## src/rtl/fork_join_timer.sv

```systemverilog
// Multi-channel delay dispatcher: launches up to NUM_CH delayed tasks and reports join-all/any/none completion.
// Latency: ch_done[i] pulses d[i]+1 cycles after the launch edge; join-none and empty launches signal done one cycle after launch.
// Backpressure: none; start is ignored while busy, and kill aborts everything in flight at the next edge.
//
// Ports:
//   clk, rst_n         clock, asynchronous active-low reset
//   start, kill        launch request (ignored while busy) / abort of all active channels
//   mode[1:0]          join semantics latched at launch: 00 all, 01 any, 10 none, 11 all
//   ch_en, delay_i     per-channel enable and DLY_W-bit delay, latched at launch
//   busy, done         channels outstanding / one-cycle join pulse
//   ch_done, ch_active per-channel completion pulse / channel counting
//   done_time[15:0]    only with FJT_TIMESTAMP_EN defined: cycles from launch to the last done
module fork_join_timer #(
  parameter int unsigned NUM_CH = 4,
  parameter int unsigned DLY_W  = 8
) (
  input  logic                      clk,
  input  logic                      rst_n,
  input  logic                      start,
  input  logic                      kill,
  input  logic [1:0]                mode,
  input  logic [NUM_CH-1:0]         ch_en,
  input  logic [NUM_CH*DLY_W-1:0]   delay_i,
  output logic                      busy,
  output logic                      done,
  output logic [NUM_CH-1:0]         ch_done,
  output logic [NUM_CH-1:0]         ch_active
`ifdef FJT_TIMESTAMP_EN
  ,
  output logic [15:0]               done_time
`endif
);

  localparam logic [1:0] MODE_ANY  = 2'b01;
  localparam logic [1:0] MODE_NONE = 2'b10;

  typedef enum logic {
    IDLE = 1'b0,
    RUN  = 1'b1
  } state_t;

  state_t state_q, state_d;

  logic [NUM_CH-1:0][DLY_W-1:0] cnt_q, cnt_d;
  logic [NUM_CH-1:0]            ch_active_q, ch_active_d;
  logic [NUM_CH-1:0]            ch_done_q, ch_done_d;
  logic                         done_q, done_d;
  logic                         busy_q, busy_d;
  logic [1:0]                   mode_q, mode_d;
  logic                         fired_q, fired_d;

  logic                         launch;
  logic [1:0]                   cur_mode;

`ifdef FJT_TIMESTAMP_EN
  logic [15:0] ts_q, ts_d;
  logic [15:0] done_time_q, done_time_d;
`endif

  // ---------------------------------------------------------------------
  // State register
  // ---------------------------------------------------------------------
  always_ff @(posedge clk or negedge rst_n) begin
    if (!rst_n) begin
      state_q <= IDLE;
    end else begin
      state_q <= state_d;
    end
  end

  // ---------------------------------------------------------------------
  // Datapath: counters, per-channel pulses and join evaluation.
  // ch_done is registered from the *next* counter value so the pulse is
  // visible in the same cycle the channel's counter reads zero.
  // ---------------------------------------------------------------------
  always_comb begin
    // busy_q can still be high in IDLE for the one cycle after a kill
    launch      = (state_q == IDLE) && start && !kill && !busy_q;
    cur_mode    = launch ? mode : mode_q;
    mode_d      = mode_q;
    fired_d     = fired_q;
    cnt_d       = cnt_q;
    ch_active_d = ch_active_q;
    ch_done_d   = '0;
    done_d      = 1'b0;
    busy_d      = 1'b0;

    if (launch) begin
      mode_d  = mode;
      fired_d = 1'b0;
      for (int i = 0; i < NUM_CH; i++) begin
        ch_active_d[i] = ch_en[i];
        cnt_d[i]       = ch_en[i] ? delay_i[i*DLY_W +: DLY_W] : '0;
        ch_done_d[i]   = ch_en[i] && (delay_i[i*DLY_W +: DLY_W] == '0);
      end
      // Empty launch joins immediately in every mode; join-none never waits
      if ((ch_en == '0) || (mode == MODE_NONE)) begin
        done_d = 1'b1;
      end
    end else if (state_q == RUN) begin
      if (kill) begin
        ch_active_d = '0;
        cnt_d       = '0;
      end else begin
        for (int i = 0; i < NUM_CH; i++) begin
          if (ch_active_q[i]) begin
            if (cnt_q[i] == '0) begin
              // pulse was shown this cycle; retire the channel
              ch_active_d[i] = 1'b0;
            end else begin
              cnt_d[i]     = cnt_q[i] - DLY_W'(1);
              ch_done_d[i] = (cnt_q[i] == DLY_W'(1));
            end
          end
        end
      end
    end

    // Join evaluation on the pulses about to be registered
    if (ch_done_d != '0) begin
      if (cur_mode == MODE_ANY) begin
        if (launch || !fired_q) begin
          done_d = 1'b1;
        end
        fired_d = 1'b1;
      end else if (cur_mode != MODE_NONE) begin
        // join-all: nothing left active except channels firing now
        if ((ch_active_d & ~ch_done_d) == '0) begin
          done_d = 1'b1;
        end
      end
    end

    // After kill, busy lingers one cycle so the abort is observable
    busy_d = ((state_q == RUN) && kill) ? 1'b1 : (|ch_active_d);
  end

`ifdef FJT_TIMESTAMP_EN
  // Free-running saturating cycle count restarted by each launch
  always_comb begin
    if (launch) begin
      ts_d = 16'd1;
    end else if (ts_q == 16'hFFFF) begin
      ts_d = ts_q;
    end else begin
      ts_d = ts_q + 16'd1;
    end
    done_time_d = done_d ? ts_d : done_time_q;
  end
`endif

  always_ff @(posedge clk or negedge rst_n) begin
    if (!rst_n) begin
      cnt_q       <= '0;
      ch_active_q <= '0;
      ch_done_q   <= '0;
      done_q      <= 1'b0;
      busy_q      <= 1'b0;
      mode_q      <= 2'b00;
      fired_q     <= 1'b0;
`ifdef FJT_TIMESTAMP_EN
      ts_q        <= 16'd0;
      done_time_q <= 16'd0;
`endif
    end else begin
      cnt_q       <= cnt_d;
      ch_active_q <= ch_active_d;
      ch_done_q   <= ch_done_d;
      done_q      <= done_d;
      busy_q      <= busy_d;
      mode_q      <= mode_d;
      fired_q     <= fired_d;
`ifdef FJT_TIMESTAMP_EN
      ts_q        <= ts_d;
      done_time_q <= done_time_d;
`endif
    end
  end

  // ---------------------------------------------------------------------
  // Next-state logic
  // ---------------------------------------------------------------------
  always_comb begin
    state_d = state_q;
    case (state_q)
      IDLE: begin
        if (launch && (ch_en != '0)) begin
          state_d = RUN;
        end
      end
      RUN: begin
        if (kill || (ch_active_d == '0)) begin
          state_d = IDLE;
        end
      end
      default: state_d = IDLE;
    endcase
  end

  // ---------------------------------------------------------------------
  // Outputs: all straight from flops
  // ---------------------------------------------------------------------
  always_comb begin
    busy      = busy_q;
    done      = done_q;
    ch_done   = ch_done_q;
    ch_active = ch_active_q;
`ifdef FJT_TIMESTAMP_EN
    done_time = done_time_q;
`endif
  end

endmodule

```

## config.mk

```make
export PLATFORM = ihp-sg13g2
export DESIGN_NAME = fork_join_timer
export DESIGN_NICKNAME = d
export VERILOG_FILES = /design/src/rtl/fork_join_timer.sv
export SDC_FILE = /design/constraint.sdc
export NUM_CORES = 1
export LEC_CHECK = 0
export BUFFER_PORTS_ARGS = -buffer_cell sg13g2_buf_1
export CORE_MARGIN = 18
export CORE_UTILIZATION = 57
export CTS_BUF_LIST = sg13g2_buf_16
export DETAILED_ROUTE_END_ITERATION = 6
export PLACE_DENSITY = 0.82
export SYNTH_ARGS = -nofsm -noshare
export SYNTH_HDL_FRONTEND = slang
export SYNTH_SLANG_ARGS = --single-unit
```

## constraint.sdc

```tcl
create_clock -name clk -period 1.5 [get_ports clk]
set_clock_uncertainty 0.1 [all_clocks]
set_input_delay 0.075 -clock clk [delete_from_list [all_inputs] [get_ports clk]]
set_output_delay 0.075 -clock clk [all_outputs]
set_load 0.01 [all_outputs]
```

## ihp-sg13g2_excerpts/config.mk

```make
# Excerpt of ihp-sg13g2/config.mk
# The design's config.mk overrides what is set with ?=.
export DONT_USE_CELLS += \
sg13g2_lgcp_1 \
sg13g2_sighold \
sg13g2_slgcp_1 \
sg13g2_dfrbp_2
export CORE_MARGIN ?= 17.5
export PLACE_DENSITY ?= 0.65
export MIN_ROUTING_LAYER    ?= Metal2
export MAX_ROUTING_LAYER    ?= Metal5
```

## ihp-sg13g2_excerpts/tech.lef

```lef
# Excerpt of ihp-sg13g2/lef/sg13g2_tech.lef
LAYER Metal2
  TYPE ROUTING ;
  DIRECTION VERTICAL ;
  PITCH 0.48 ;
  WIDTH 0.20 ;
END Metal2
LAYER Metal3
  TYPE ROUTING ;
  DIRECTION HORIZONTAL ;
  PITCH 0.42 ;
  WIDTH 0.20 ;
END Metal3
LAYER Metal4
  TYPE ROUTING ;
  DIRECTION VERTICAL ;
  PITCH 0.48 ;
  WIDTH 0.20 ;
END Metal4
LAYER Metal5
  TYPE ROUTING ;
  DIRECTION HORIZONTAL ;
  PITCH 0.42 ;
  WIDTH 0.20 ;
END Metal5
# Excerpt of ihp-sg13g2/lef/sg13g2_stdcell.lef
SITE CoreSite
  CLASS CORE ;
  SIZE 0.48 BY 3.78 ;
END CoreSite
```

## ihp-sg13g2_excerpts/setRC.tcl

```tcl
# Excerpt of ihp-sg13g2/setRC.tcl
# kohm/um and pF/um, for estimates until the routed wires are extracted.
set_layer_rc -layer Metal2 -resistance 2.53519E-03 -capacitance 1.69121E-04
set_layer_rc -layer Metal3 -resistance 1.54329E-03 -capacitance 1.82832E-04
set_layer_rc -layer Metal4 -resistance 6.31424E-04 -capacitance 1.66454E-04
set_layer_rc -layer Metal5 -resistance 6.84051E-04 -capacitance 8.57431E-05
set_wire_rc -signal -resistance 2.07259E-03 -capacitance 1.73072E-04
set_wire_rc -clock -resistance 2.48603E-03 -capacitance 1.44812E-04
```

## ihp-sg13g2_excerpts/cells.lib

```liberty
/* Parts of the Liberty data used for synthesis and timing (excerpt, values as in the source). It
   holds, for a selection of cell families, the type with the most total area after synthesis (run
   1). Some cells of the worst setup path after synthesis (run 1) are included. Some of that path's
   arcs have their delay table, in full. The other tables are samples, cut to their first index
   points. Other cells, attributes and tables are omitted. */
/* ihp-sg13g2/lib/sg13g2_stdcell_typ_1p20V_25C.lib */
library (sg13g2_stdcell_typ_1p20V_25C) {
  delay_model : table_lookup;
  capacitive_load_unit (1,pf);
  leakage_power_unit : "1pW";
  time_unit : "1ns";
  voltage_unit : "1V";
  input_threshold_pct_fall : 50;
  input_threshold_pct_rise : 50;
  nom_temperature : 25;
  nom_voltage : 1.2;
  output_threshold_pct_fall : 50;
  output_threshold_pct_rise : 50;
  slew_lower_threshold_pct_fall : 20;
  slew_lower_threshold_pct_rise : 20;
  slew_upper_threshold_pct_fall : 80;
  slew_upper_threshold_pct_rise : 80;
  operating_conditions (sg13g2_stdcell_typ_1p20V_25C) {
    process : 1;
    temperature : 25;
    voltage : 1.2;
  }
  lu_table_template (TIMING_DELAY_7x7ds1) {
    variable_1 : input_net_transition;
    variable_2 : total_output_net_capacitance;
  }
  power_lut_template (passive_POWER_7x1ds1) {
    variable_1 : input_transition_time;
  }
  cell (sg13g2_a22oi_1) {
    area : 10.8486;
    cell_leakage_power : 138.865;
    pin (Y) {
      direction : "output";
      function : "!((A1*A2)+(B1*B2))";
    }
    pin (A1) {
      direction : "input";
      capacitance : 0.00310361;
    }
    pin (A2) {
      direction : "input";
      capacitance : 0.00309569;
    }
    pin (B1) {
      direction : "input";
      capacitance : 0.00303787;
    }
    pin (B2) {
      direction : "input";
      capacitance : 0.00301539;
    }
  }
  cell (sg13g2_dfrbpq_1) {
    area : 48.9888;
    cell_leakage_power : 510.516;
    pin (Q) {
      direction : "output";
      function : "IQ";
    }
    pin (CLK) {
      direction : "input";
      capacitance : 0.00276968;
      internal_power () {
        rise_power (passive_POWER_7x1ds1) {
          index_1 ("0.0186, 0.0966, 0.174");
          values ( \
            "0.0110468, 0.0106605, 0.0106869" \
          );
        }
      }
    }
    pin (D) {
      direction : "input";
      capacitance : 0.00141962;
    }
    pin (RESET_B) {
      direction : "input";
      capacitance : 0.00508666;
    }
    ff (IQ,IQN) {
      clear : "RESET_B'";
      clocked_on : "CLK";
      next_state : "D";
    }
  }
  cell (sg13g2_nand4_1) {
    area : 10.8864;
    pin (Y) {
      direction : "output";
      function : "!(A*B*C*D)";
      timing () {
        related_pin : "B";
        timing_sense : negative_unate;
        timing_type : combinational;
        cell_fall (TIMING_DELAY_7x7ds1) {
          index_1 ("0.0186, 0.0966, 0.174, 0.3294, 0.6408, 1.263, 2.5074");
          index_2 ("0.001, 0.0234, 0.039, 0.0648, 0.108, 0.18, 0.3");
          values ( \
            "0.0712232, 0.249198, 0.371532, 0.573904, 0.912287, 1.4768, 2.41725", \
            "0.0971045, 0.281225, 0.404159, 0.607289, 0.945852, 1.51009, 2.45048", \
            "0.115536, 0.311595, 0.435433, 0.638403, 0.97753, 1.54208, 2.48256", \
            "0.142168, 0.366828, 0.495835, 0.701153, 1.0408, 1.60588, 2.54714", \
            "0.179651, 0.458491, 0.602686, 0.821321, 1.16821, 1.73442, 2.67545", \
            "0.235331, 0.597597, 0.774187, 1.02576, 1.4034, 1.98936, 2.93715", \
            "0.322433, 0.80121, 1.02814, 1.34115, 1.78887, 2.44142, 3.4374" \
          );
        }
      }
    }
    pin (A) {
      direction : "input";
      capacitance : 0.00287103;
    }
    pin (B) {
      direction : "input";
      capacitance : 0.00301034;
    }
    pin (C) {
      direction : "input";
      capacitance : 0.00302907;
    }
    pin (D) {
      direction : "input";
      capacitance : 0.00299934;
    }
  }
  cell (sg13g2_nor2b_1) {
    area : 9.072;
    pin (Y) {
      direction : "output";
      function : "!(A+!B_N)";
      timing () {
        related_pin : "A";
        timing_sense : negative_unate;
        timing_type : combinational;
        cell_fall (TIMING_DELAY_7x7ds1) {
          index_1 ("0.0186, 0.0966, 0.174, 0.3294, 0.6408, 1.263, 2.5074");
          index_2 ("0.001, 0.0234, 0.039, 0.0648, 0.108, 0.18, 0.3");
          values ( \
            "0.0218649, 0.0737125, 0.108211, 0.165156, 0.260477, 0.419347, 0.684112", \
            "0.0430792, 0.119788, 0.157283, 0.215415, 0.310776, 0.469645, 0.734273", \
            "0.0544813, 0.15415, 0.198173, 0.261727, 0.359744, 0.518857, 0.783385", \
            "0.0687593, 0.205549, 0.262289, 0.339516, 0.449647, 0.615229, 0.880707", \
            "0.0872191, 0.280762, 0.358065, 0.460062, 0.597672, 0.79008, 1.07372", \
            "0.108967, 0.384378, 0.495463, 0.635317, 0.822715, 1.06855, 1.40809", \
            "0.130693, 0.515384, 0.677396, 0.882971, 1.1426, 1.48354, 1.92662" \
          );
        }
      }
    }
    pin (A) {
      direction : "input";
      capacitance : 0.00292348;
    }
    pin (B_N) {
      direction : "input";
      capacitance : 0.00226593;
    }
  }
  cell (sg13g2_nor4_1) {
    area : 10.8864;
    cell_leakage_power : 99.7618;
    pin (Y) {
      direction : "output";
      function : "!(A+B+C+D)";
    }
    pin (A) {
      direction : "input";
      capacitance : 0.00298675;
    }
    pin (B) {
      direction : "input";
      capacitance : 0.003003;
    }
    pin (C) {
      direction : "input";
      capacitance : 0.00297233;
    }
    pin (D) {
      direction : "input";
      capacitance : 0.00283259;
    }
  }
  cell (sg13g2_o21ai_1) {
    area : 9.072;
    cell_leakage_power : 126.64;
    pin (Y) {
      direction : "output";
      function : "!((A1+A2)*B1)";
    }
    pin (A1) {
      direction : "input";
      capacitance : 0.00337155;
    }
    pin (A2) {
      direction : "input";
      capacitance : 0.0033406;
    }
    pin (B1) {
      direction : "input";
      capacitance : 0.00320963;
    }
  }
}
```

* The excerpt's cells in the synthesized netlist (run 1)
** Cells by type
- dfrbpq_1 :: number 46, area 2253.5 um^2
- o21ai_1 :: number 69, area 626.0 um^2
- a22oi_1 :: number 30, area 325.5 um^2
- nor4_1 :: number 21, area 228.6 um^2
- nor2b_1 :: number 10, area 90.7 um^2
- nand4_1 :: number 3, area 32.7 um^2
- other types (22) :: number 164, area 1458.8 um^2
- total :: number 343, area 5015.7 um^2

* Slew, load and delay along the worst setup path after synthesis (run 1)
Ideal clock, no wire load.
** Start of the path
- Path type :: register to register
- Launch clock arrival :: 0.0000 ns
** Arc by arc
- dfrbpq_1 :: timing arc CLK to Q, edges rise to rise, input transition 0.0000 ns, fanout 3, load capacitance 0.0153 pF, cell delay 0.1888 ns, output arrival 0.1888 ns
- nor2b_1 :: timing arc A to Y, edges rise to fall, input transition 0.0719 ns, fanout 2, load capacitance 0.0060 pF, cell delay 0.0518 ns, output arrival 0.2406 ns
- buf_4 :: timing arc A to X, edges fall to fall, input transition 0.0361 ns, fanout 10, load capacitance 0.0282 pF, cell delay 0.0897 ns, output arrival 0.3304 ns
- and3_1 :: timing arc B to X, edges fall to fall, input transition 0.0367 ns, fanout 1, load capacitance 0.0026 pF, cell delay 0.0783 ns, output arrival 0.4086 ns
- buf_2 :: timing arc A to X, edges fall to fall, input transition 0.0219 ns, fanout 8, load capacitance 0.0242 pF, cell delay 0.0938 ns, output arrival 0.5024 ns
- a22oi_1 :: timing arc A1 to Y, edges fall to rise, input transition 0.0494 ns, fanout 3, load capacitance 0.0092 pF, cell delay 0.1138 ns, output arrival 0.6163 ns
- nand4_1 :: timing arc B to Y, edges rise to fall, input transition 0.1178 ns, fanout 5, load capacitance 0.0143 pF, cell delay 0.2136 ns, output arrival 0.8299 ns
- a221oi_1 :: timing arc B1 to Y, edges fall to rise, input transition 0.1973 ns, fanout 1, load capacitance 0.0032 pF, cell delay 0.1663 ns, output arrival 0.9962 ns
- a22oi_1 :: timing arc A2 to Y, edges rise to fall, input transition 0.1134 ns, fanout 1, load capacitance 0.0014 pF, cell delay 0.0850 ns, output arrival 1.0813 ns
** At the end point
- Arrival :: 1.0813 ns
- Required time :: 1.2711 ns
- Path slack :: 0.1898 ns

==> results.yml, run 1 <==
route:
  drt-metal2-wl_mm: 5.711
  ant_nets: 0
  vias_per_cell: 6.834
  metal3RoutedLength_mm: 4.448
  drc_errors: 0
  vias: 2959
  routed_wl_mm: 11.01
  first_pass_iters: 5
  route.detailed.wl_per_inst_um: 25.43
  drt-initial-drc-count: 180
  wl_metal4_um: 828
pwr:
  power.share.sequential_pct: 48.7
  power_density_nw_per_um2: 836.3
  max-vdd-ir-drop_v: 0.01257
  switching_share_pct: 28.19
  p_comb_share_pct: 26.5
  power.switching_uw: 1425
  p_leak_uw: 0.1876
  p_total_uw: 5054
  intPower_uw: 3629
  power.share.clock_pct: 24.8
placement:
  placed_cell_area_um2: 5518
  dp_hpwl_mm: 8.365
  placed_cells: 417
  gp_congestion: 0.5092
  io_buffer_count: 51
finish:
  diodes: 0
  fin_nets: 475
  fin_area_um2: 6044
  fill_cells: 394
  postLayoutCoreUtil_pct: 71.54
  stdcell_count: 433
  area_growth_syn_to_layout_pct: 20.47
  layout-drive-gt1-share_pct: 5.543
critical_path:
  end_kind: "register"
  critPathMaxFanout: 7
  startpoint_type: "register"
  critPathKind: "register to register"
  cp_data_required_time_ns: 1.43
  r2r_end: "done"
  rr_worst_depth: 6
  ff2ff_setup_slack_ns: 0.02
  rr_startpoint: "cnt_q[1]"
  cp.arrival_ns: 1.41
logic_synthesis:
  synth_top_area_share_pct: 44.93
  syn-cell-area_um2: 5017
  yosysSeqAreaShare_pct: 44.93
  synthCells: 343
  synth_nets: 385
  synth_area_leaders: "dfrbpq_1 (45%), o21ai_1 (12%), a22oi_1 (6.5%)"
  synth_area_leader_cell: "dfrbpq_1"
  syn_avg_cell_area_um2: 14.63
  yosys_warnings: 1
  synth_cell_types: 28
  synth_seq_cells: 46
clock_network:
  htree_levels: 3
  clkTransAtPathRegs_ns: 0.02
  cts_root_buffer: "buf_16"
  cts_tree: "built"
  clock_path_buffers: 2
  clk_latency_ns: 0.16
  cts_buffers: 9
  clock-sinks: 46
hold_path:
  hp-class: "primary input to register"
  min_to: "cnt_q[7]"
  min_path_cells: 3
  min_from: "delay_i[7]"
floorplanning:
  dieArea_um2: 16850
  start_util_pct: 59.39
  pin_count: 52
  taps: 0
  rows: 24
  die_width_um: 129.8
  coreArea_um2: 8448
  die_y_um: 129.8
timing:
  period_share_pct: 98.70
  fin_tns_setup_ns: 0
  hold_viol: 0
  final_max_slew_viol_count: 0
  fmaxAchievable_mhz: 675.5
  drv_fanout: 0
  finalSetupViolCount: 0
  max_slew_margin_pct: 89.84
  period_minus_slack_ns: 1.480
  worstMarginPinSlew_ns: 0.2546
global_route:
  grt_overflow: 0
  grt_antenna_before_repair: 0
  grt_pass1_wl_mm: 17.19
  grt_pass1_vias: 2739
  grt_start_max_net_pins: 9
  grt.total_usage_pct: 8.917
job:
  drv_cap: 0
outcome:
  outcome: "finished, final reports clean"
==> synth_stat cells <==
| cell type | instances |
|---|---|
| nor2_2 | 1 |
| buf_8 | 1 |
| o21ai_1 | 69 |
| nand4_1 | 3 |
| a22oi_1 | 30 |
| nand2_1 | 9 |
| or2_1 | 1 |
| mux2_1 | 4 |
| nor2_1 | 31 |
| nor4_2 | 2 |
| or4_1 | 1 |
| or3_1 | 1 |
| nor2b_1 | 10 |
| buf_1 | 12 |
| a221oi_1 | 3 |
| and2_1 | 9 |
| buf_4 | 3 |
| and3_1 | 6 |
| nand3b_1 | 3 |
| nand2b_1 | 10 |
| nor3_1 | 8 |
| inv_1 | 28 |
| nand3_1 | 4 |
| dfrbpq_1 | 46 |
| a21oi_1 | 19 |
| buf_2 | 4 |
| a21o_1 | 4 |
| nor4_1 | 21 |
==> how the worst max path moves through the flow <==
| stage | start | to | slack [ns] |
|---|---|---|---|
| global placement | start | done | 0.11 |
| global route | cnt_q[1] | done | -0.04 |
| finish | cnt_q[1] | done | 0.02 |
| CTS | state_q | done | 0.02 |
| detailed placement | busy | cnt_q[27] | 0.04 |
| floorplan | busy | done | 0.19 |
==> through the flow <==
stage	setup slack, ns	hold WS (ns)
after CTS	0.01565	0.006299
final	0.01955	0.01287
after floorplan	0.1898	0.07057
after global placement	0.1114	0.1553
after detailed placement	0.03790	0.1609
after global routing	-0.04288	0.02552
==> sequential cells by signal (all words and copies together) (netlist names) <==
register   count
busy           1
ch_active      4
ch_done        4
cnt_q         32
done           1
fired_q        1
mode_q         2
state_q        1
==> cells by family after synthesis <==
logic type             count (synthesis)  share of synthesized area [%]
and+or+nand+nor                      120                          22.50
muxes                                  4                          1.447
DFF                                   46                          44.93
AOI/OAI and AO/OA                    125                          24.29
buffers and inverters                 48                          6.837
==> area by class of cell <==
class	instances	area (um^2)	share of cell area, %
Clock inverter	2	10.89	0.1801
Multi-Input combinational cell	249	2477	40.98
Clock buffer	9	408.2	6.755
Timing Repair Buffer	99	742.1	12.28
Sequential cell	46	2253	37.29
Inverter	28	152.4	2.522
==> power by group through the flow <==
| stage | sequential, uW | combinational [uW] | clock [uW] |
|---|---|---|---|
| 2_1_floorplan | 2390 | 937 | 0 |
| 3_3_place_gp | 2440 | 1220 | 0 |
| 3_5_place_dp | 2450 | 1260 | 0 |
| 4_1_cts | 2440 | 1280 | 1260 |
| 5_1_grt | 2510 | 1480 | 1310 |
| 6_report | 2460 | 1340 | 1250 |
==> placed cells by master, fill, tap and decap left out, types with 4 or more instances in the layout <==
master / synthesis / final
nor4_2: 2 / 6
nand2b_1: 10 / 9
nand3_1: 4 / 4
dfrbpq_1: 46 / 46
inv_1: 28 / 30
a22oi_1: 30 / 30
nor3_1: 8 / 8
mux2_1: 4 / 4
buf_16: 0 / 9
nand2_1: 9 / 8
a21oi_1: 19 / 19
a21o_1: 4 / 4
buf_2: 4 / 4
and3_1: 6 / 6
nor4_1: 21 / 17
buf_1: 12 / 93
and2_1: 9 / 9
nor2b_1: 10 / 9
o21ai_1: 69 / 69
nor2_1: 31 / 31
==> worst max-delay path: stages, from the launching register on <==
cell and delay [ns]:
dfrbpq_1 0.23, nor4_1 0.25, a21o_1 0.16, nand3_1 0.16, a22oi_1 0.20, nand4_1 0.15
a22oi_1 0.10
==> timing repair <==
item,CTS,global route
setup endpoints to repair,0,20
resized for setup,0,9
setup buffers,0,4
hold buffers,1,0
endpoints found under the hold margin,1,0
==> routing by layer <==
metal / part of all wire, % / track usage (%)
Metal5: 0.22 / 0
Metal4: 7.5 / 0.1658
Metal3: 40 / 12.88
Metal2: 52 / 24.12
Power figures use the tool's default switching activity.
==> inputs of run 2 (changes only) <==
--- a/config.mk
+++ b/config.mk
@@ -8,7 +8,6 @@
 export BUFFER_PORTS_ARGS = -buffer_cell sg13g2_buf_1
 export CORE_MARGIN = 18
 export CORE_UTILIZATION = 57
-export CTS_BUF_LIST = sg13g2_buf_16
 export DETAILED_ROUTE_END_ITERATION = 6
 export PLACE_DENSITY = 0.82
 export SYNTH_ARGS = -nofsm -noshare
==> run 2 against run 1 <==
First-iteration DRC count increased by 28%. Design area up 4.1%. Non-clock buffer count increased by 32. Total power down 15%. Global-route usage up 0.47 points. Flip-flop and latch count stayed put. Combinational power hardly changed. Routed wire length grew 4.6%. Register-to-register slack better by 0.02 ns. Sequential power is essentially flat. Sequential share of layout area shrank 1.5 points. Critical path depth unchanged.
==> results.yml, run 2 (synthesis gave the netlist of run 1 again) <==
route:
  wl_metal4_mm: 1.251
  ant_nets: 0
  vias_per_cell: 6.591
  route.detailed.wl_per_inst_um: 24.77
  drt-initial-drc-count: 231
  first_pass_iters: 5
  metal3RoutedLength_mm: 4.429
  drc_errors: 0
  vias: 3065
  drt-metal2-wl_mm: 5.774
  routed_wl_mm: 11.52
finish:
  layout_common_cells: "buf_1 (92), o21ai_1 (69), dfrbpq_1 (46)"
  largest-register: "cnt_q"
  area_growth_syn_to_layout_pct: 25.46
  layout-drive-gt1-share_pct: 4.946
  fill_cells: 378
  postLayoutCoreUtil_pct: 74.51
  final_common_cell: "buf_1"
  largest_reg_flops: 32
  fin_nets: 507
  diodes: 0
critical_path:
  crit_family: "simple AND/OR/NAND/NOR gates"
  crit_slowest_cell: "nor4_1"
  cp_data_required_time_ns: 1.50
  startpoint_type: "register"
  end_kind: "register"
  critPathMaxFanout: 7
  critPathKind: "register to register"
  r2r_end: "done"
  path_buf_inv: 0
  ff2ff_setup_slack_ns: 0.04
  critPathMaxStageDelay_ns: 0.25
  rr_worst_depth: 6
  rr_startpoint: "cnt_q[1]"
  cpMostUsedCell: "a22oi_1"
  path_cells: "nor4_1 > a21o_1 > nand3_1 > a22oi_1 > nand4_1 > a22oi_1"
  cp.arrival_ns: 1.46
global_route:
  grt_pass1_vias: 2875
  grt.total_usage_pct: 9.386
  grt_pass1_wl_mm: 18.14
  grt_overflow: 0
  grt_antenna_before_repair: 0
  grt_start_max_net_pins: 9
floorplanning:
  pin_count: 52
  taps: 0
  start_util_pct: 59.39
  die_y_um: 129.8
  die_width_um: 129.8
  coreArea_um2: 8448
  rows: 24
  dieArea_um2: 16850
hold_path:
  min_to: "cnt_q[6]"
  min_path_cells: 3
  min_from: "delay_i[6]"
  hp-class: "primary input to register"
placement:
  gp_congestion: 0.5092
  io_buffer_count: 51
  dp_hpwl_mm: 8.365
pwr:
  p_leak_uw: 0.1745
  power_density_nw_per_um2: 686.3
  p_total_uw: 4320
  max-vdd-ir-drop_v: 0.006268
clock_network:
  cts_buffers: 9
  cts_root_buffer: "buf_4"
  clock-sinks: 46
  clk_latency_ns: 0.23
  cts_tree: "built"
  clock_path_buffers: 2
  htree_levels: 3
  clkTransAtPathRegs_ns: 0.04
timing:
  period_share_pct: 97.26
  worstMarginPinSlew_ns: 0.2406
  period_minus_slack_ns: 1.459
  fmaxAchievable_mhz: 685.4
  finalSetupViolCount: 0
  max_slew_margin_pct: 90.40
  drv_fanout: 0
  final_max_slew_viol_count: 0
  hold_viol: 0
job:
  drv_cap: 0
outcome:
  outcome: "finished, final reports clean"
-- run 2: power by group --
group          total, uW  switching, uW  internal [uW]
combinational       1370            769            605
clock                497            272            225
sequential          2450            270           2180
-- run 2: tightest hold or removal path, cell delays in order --
cell	delay, ns
buf_1	0.07
a22oi_1	0.09
o21ai_1	0.07
-- run 2: through the flow --
step,area (um^2),TNS [ns],cells,worst slack [ns],hold WS (ns)
after floorplan,5017,0,343,0.1898,0.07057
after detailed placement,5518,0,417,0.03790,0.1609
after global placement,5518,0,417,0.1114,0.1553
final,6294,0,465,0.04108,0.02183
after global routing,6294,-0.02804,465,-0.02608,0.007508
after CTS,6214,0,462,0.01348,0.005987
-- run 2: worst max-delay path by stage --
stage,from,end,slack [ns],cells after the start
2_1_floorplan,busy,done,0.19,8
4_1_cts,busy,cnt_q[27],0.01,7
3_5_place_dp,busy,cnt_q[27],0.04,7
6_report,cnt_q[1],done,0.04,6
5_1_grt,cnt_q[1],done,-0.03,6
3_3_place_gp,start,done,0.11,9
-- run 2: what timing repair did --
item / in CTS / in global routing
resized for setup: 0 / 8
hold endpoints to repair: 32 / 0
hold buffers: 34 / 0
endpoints found under the setup margin: 0 / 19
setup buffers: 0 / 3
-- run 2: routing by layer --
layer   GRT usage [%]  part of all wire, %
Metal2          26.31                   50
Metal3          12.48                   38
Metal4         0.6908                   11
Metal5              0                 0.54
-- run 2: area by class of cell --
type,count,area (um^2),share of cell area (%)
sequential,46,2253,35.80
multi-input combinational,249,2473,39.29
clock inverter,2,10.89,0.1730
timing repair buffer,131,1274,20.24
inverter,28,152.4,2.421
clock buffer,9,130.6,2.076
==> inputs of run 3 (changes only) <==
--- a/config.mk
+++ b/config.mk
@@ -7,9 +7,9 @@
 export LEC_CHECK = 0
 export BUFFER_PORTS_ARGS = -buffer_cell sg13g2_buf_1
 export CORE_MARGIN = 18
-export CORE_UTILIZATION = 57
+export CORE_UTILIZATION = 47
 export DETAILED_ROUTE_END_ITERATION = 6
-export PLACE_DENSITY = 0.82
+export PLACE_DENSITY = 0.69
 export SYNTH_ARGS = -nofsm -noshare
 export SYNTH_HDL_FRONTEND = slang
 export SYNTH_SLANG_ARGS = --single-unit
==> run 3 against run 2 <==
Hold slack got worse by 0.0015 ns. Design area increased by 1.4%. Critical path type unchanged. Sequential share of layout area decreased by 0.47 points. Critical path depth unchanged. Clock-buffer cell count unchanged. Setup slack improved by 0.046 ns. Maximum frequency increased by 3.3%. First-iteration DRC count decreased by 30%. Largest power group unchanged. Register-to-register slack improved by 0.05 ns. Via count decreased by 4.0%.
==> results.yml, run 3 (synthesis gave the netlist of run 1 again) <==
clock_network:
  cts_buffers: 9
  clock_path_buffers: 2
  clkTransAtPathRegs_ns: 0.05
  cts_root_buffer: "buf_4"
  htree_levels: 3
  cts_tree: "built"
  clock-sinks: 46
  clk_latency_ns: 0.24
placement:
  gp_congestion: 0.5048
  dp_hpwl_mm: 8.351
  io_buffer_count: 51
timing:
  period_minus_slack_ns: 1.413
  drv_fanout: 0
  period_share_pct: 94.19
  finalSetupViolCount: 0
  fin_tns_setup_ns: 0
  fmaxAchievable_mhz: 707.8
  rsz0062_at_grt: "false"
  max_slew_margin_pct: 90.00
  hold_viol: 0
  hold_slack_ns: 0.02036
  final_max_slew_viol_count: 0
  worstMarginPinSlew_ns: 0.2506
global_route:
  grt_pass1_vias: 2992
  grt_pass1_wl_mm: 17.82
  grt_overflow: 0
  grt.total_usage_pct: 8.076
  grt_antenna_before_repair: 0
  grt_start_max_net_pins: 9
critical_path:
  endpoint: "state_q"
  rr_startpoint: "cnt_q[21]"
  end_kind: "register"
  critPathMaxFanout: 5
  cp_data_required_time_ns: 1.51
  r2r_end: "state_q"
  rr_worst_depth: 6
  critPathKind: "register to register"
  ff2ff_setup_slack_ns: 0.09
  cp.arrival_ns: 1.42
  startpoint_type: "register"
  crit_start: "cnt_q[21]"
route:
  ant_nets: 0
  route.detailed.wl_per_inst_um: 23.68
  vias_per_cell: 6.248
  drc_errors: 0
  drt-initial-drc-count: 162
  vias: 2943
  first_pass_iters: 5
  routed_wl_mm: 11.16
finish:
  multi_input_area_um2: 2493
  area_growth_syn_to_layout_pct: 27.23
  fill_cells: 557
  layout-drive-gt1-share_pct: 6.369
  seq_area_um2: 2255
  largest_reg_flops: 32
  final_common_cell: "buf_1"
  diodes: 0
  layout_common_cells: "buf_1 (94), o21ai_1 (69), dfrbpq_1 (45)"
  largest-register: "cnt_q"
  fin_nets: 513
pwr:
  max-vdd-ir-drop_v: 0.005475
  power_density_nw_per_um2: 679.8
  p_leak_uw: 0.2931
job:
  drv_cap: 0
floorplanning:
  coreArea_um2: 10480
  start_util_pct: 47.85
  rows: 27
  taps: 0
  pin_count: 52
  dieArea_um2: 19410
  die_width_um: 139.3
  die_y_um: 139.3
outcome:
  outcome: "finished, final reports clean"
hold_path:
  hp-class: "primary input to register"
  min_path_cells: 3
[run 3: routing by layer]
metal | up-vias | track usage, % | routed length, um
Metal5 | - | 0 | 2
Metal1 | 1539 | - | -
Metal2 | 1320 | 20.88 | 5869
Metal4 | 2 | 0.1694 | 435
Metal3 | 82 | 12.35 | 4847
[run 3: worst max-delay path, stage by stage (launching register included)]
cell and delay [ns]:
dfrbpq_1 0.22, nor4_2 0.20, a21oi_1 0.16, a221oi_1 0.23
inv_1 0.09, nor4_2 0.18, o21ai_1 0.11
[run 3: cell type report]
cell class	instances	share of cell area [%]
Multi-Input combinational cell	249	39.06
Sequential cell	46	35.33
Timing Repair Buffer	137	21.01
Inverter	28	2.388
Clock buffer	9	2.047
Clock inverter	2	0.1706
[run 3: worst min-delay path by stage]
stage / slack (ns) / from / end
after CTS: 0.001 / ch_en[1] / cnt_q[15]
after floorplan: 0.07 / rst_n / busy
after detailed placement: 0.15 / delay_i[31] / cnt_q[31]
final: 0.02 / ch_en[1] / cnt_q[15]
after global routing: 0.009 / ch_en[1] / cnt_q[15]
after global placement: 0.14 / delay_i[31] / cnt_q[31]
[run 3: where the power goes]
part / switching [uW] / internal (uW)
clock: 273 / 225
sequential: 264 / 2180
combinational: 770 / 627
total: 1310 / 3030
[run 3: per-stage QoR]
step           worst slack (ns)  instance area (um^2)  total power, uW  std cells  utilization (%)
6_report                0.08709                  6383             4339        471            60.89
3_3_place_gp            0.08219                  5545             3685        419            52.89
5_1_grt                 0.01688                  6383             4611        471            60.89
4_1_cts                0.001890                  6276             4280        466            59.87
3_5_place_dp            0.02124                  5545             3719        419            52.89
2_1_floorplan            0.1898                  5017             3322        343                -
[run 3: timing repair]
action	in CTS	in global routing
setup buffers	1	5
pin swaps	1	3
gates resized for setup	1	13
hold buffers	35	0
hold endpoints to repair	34	0
setup endpoints to repair	1	21
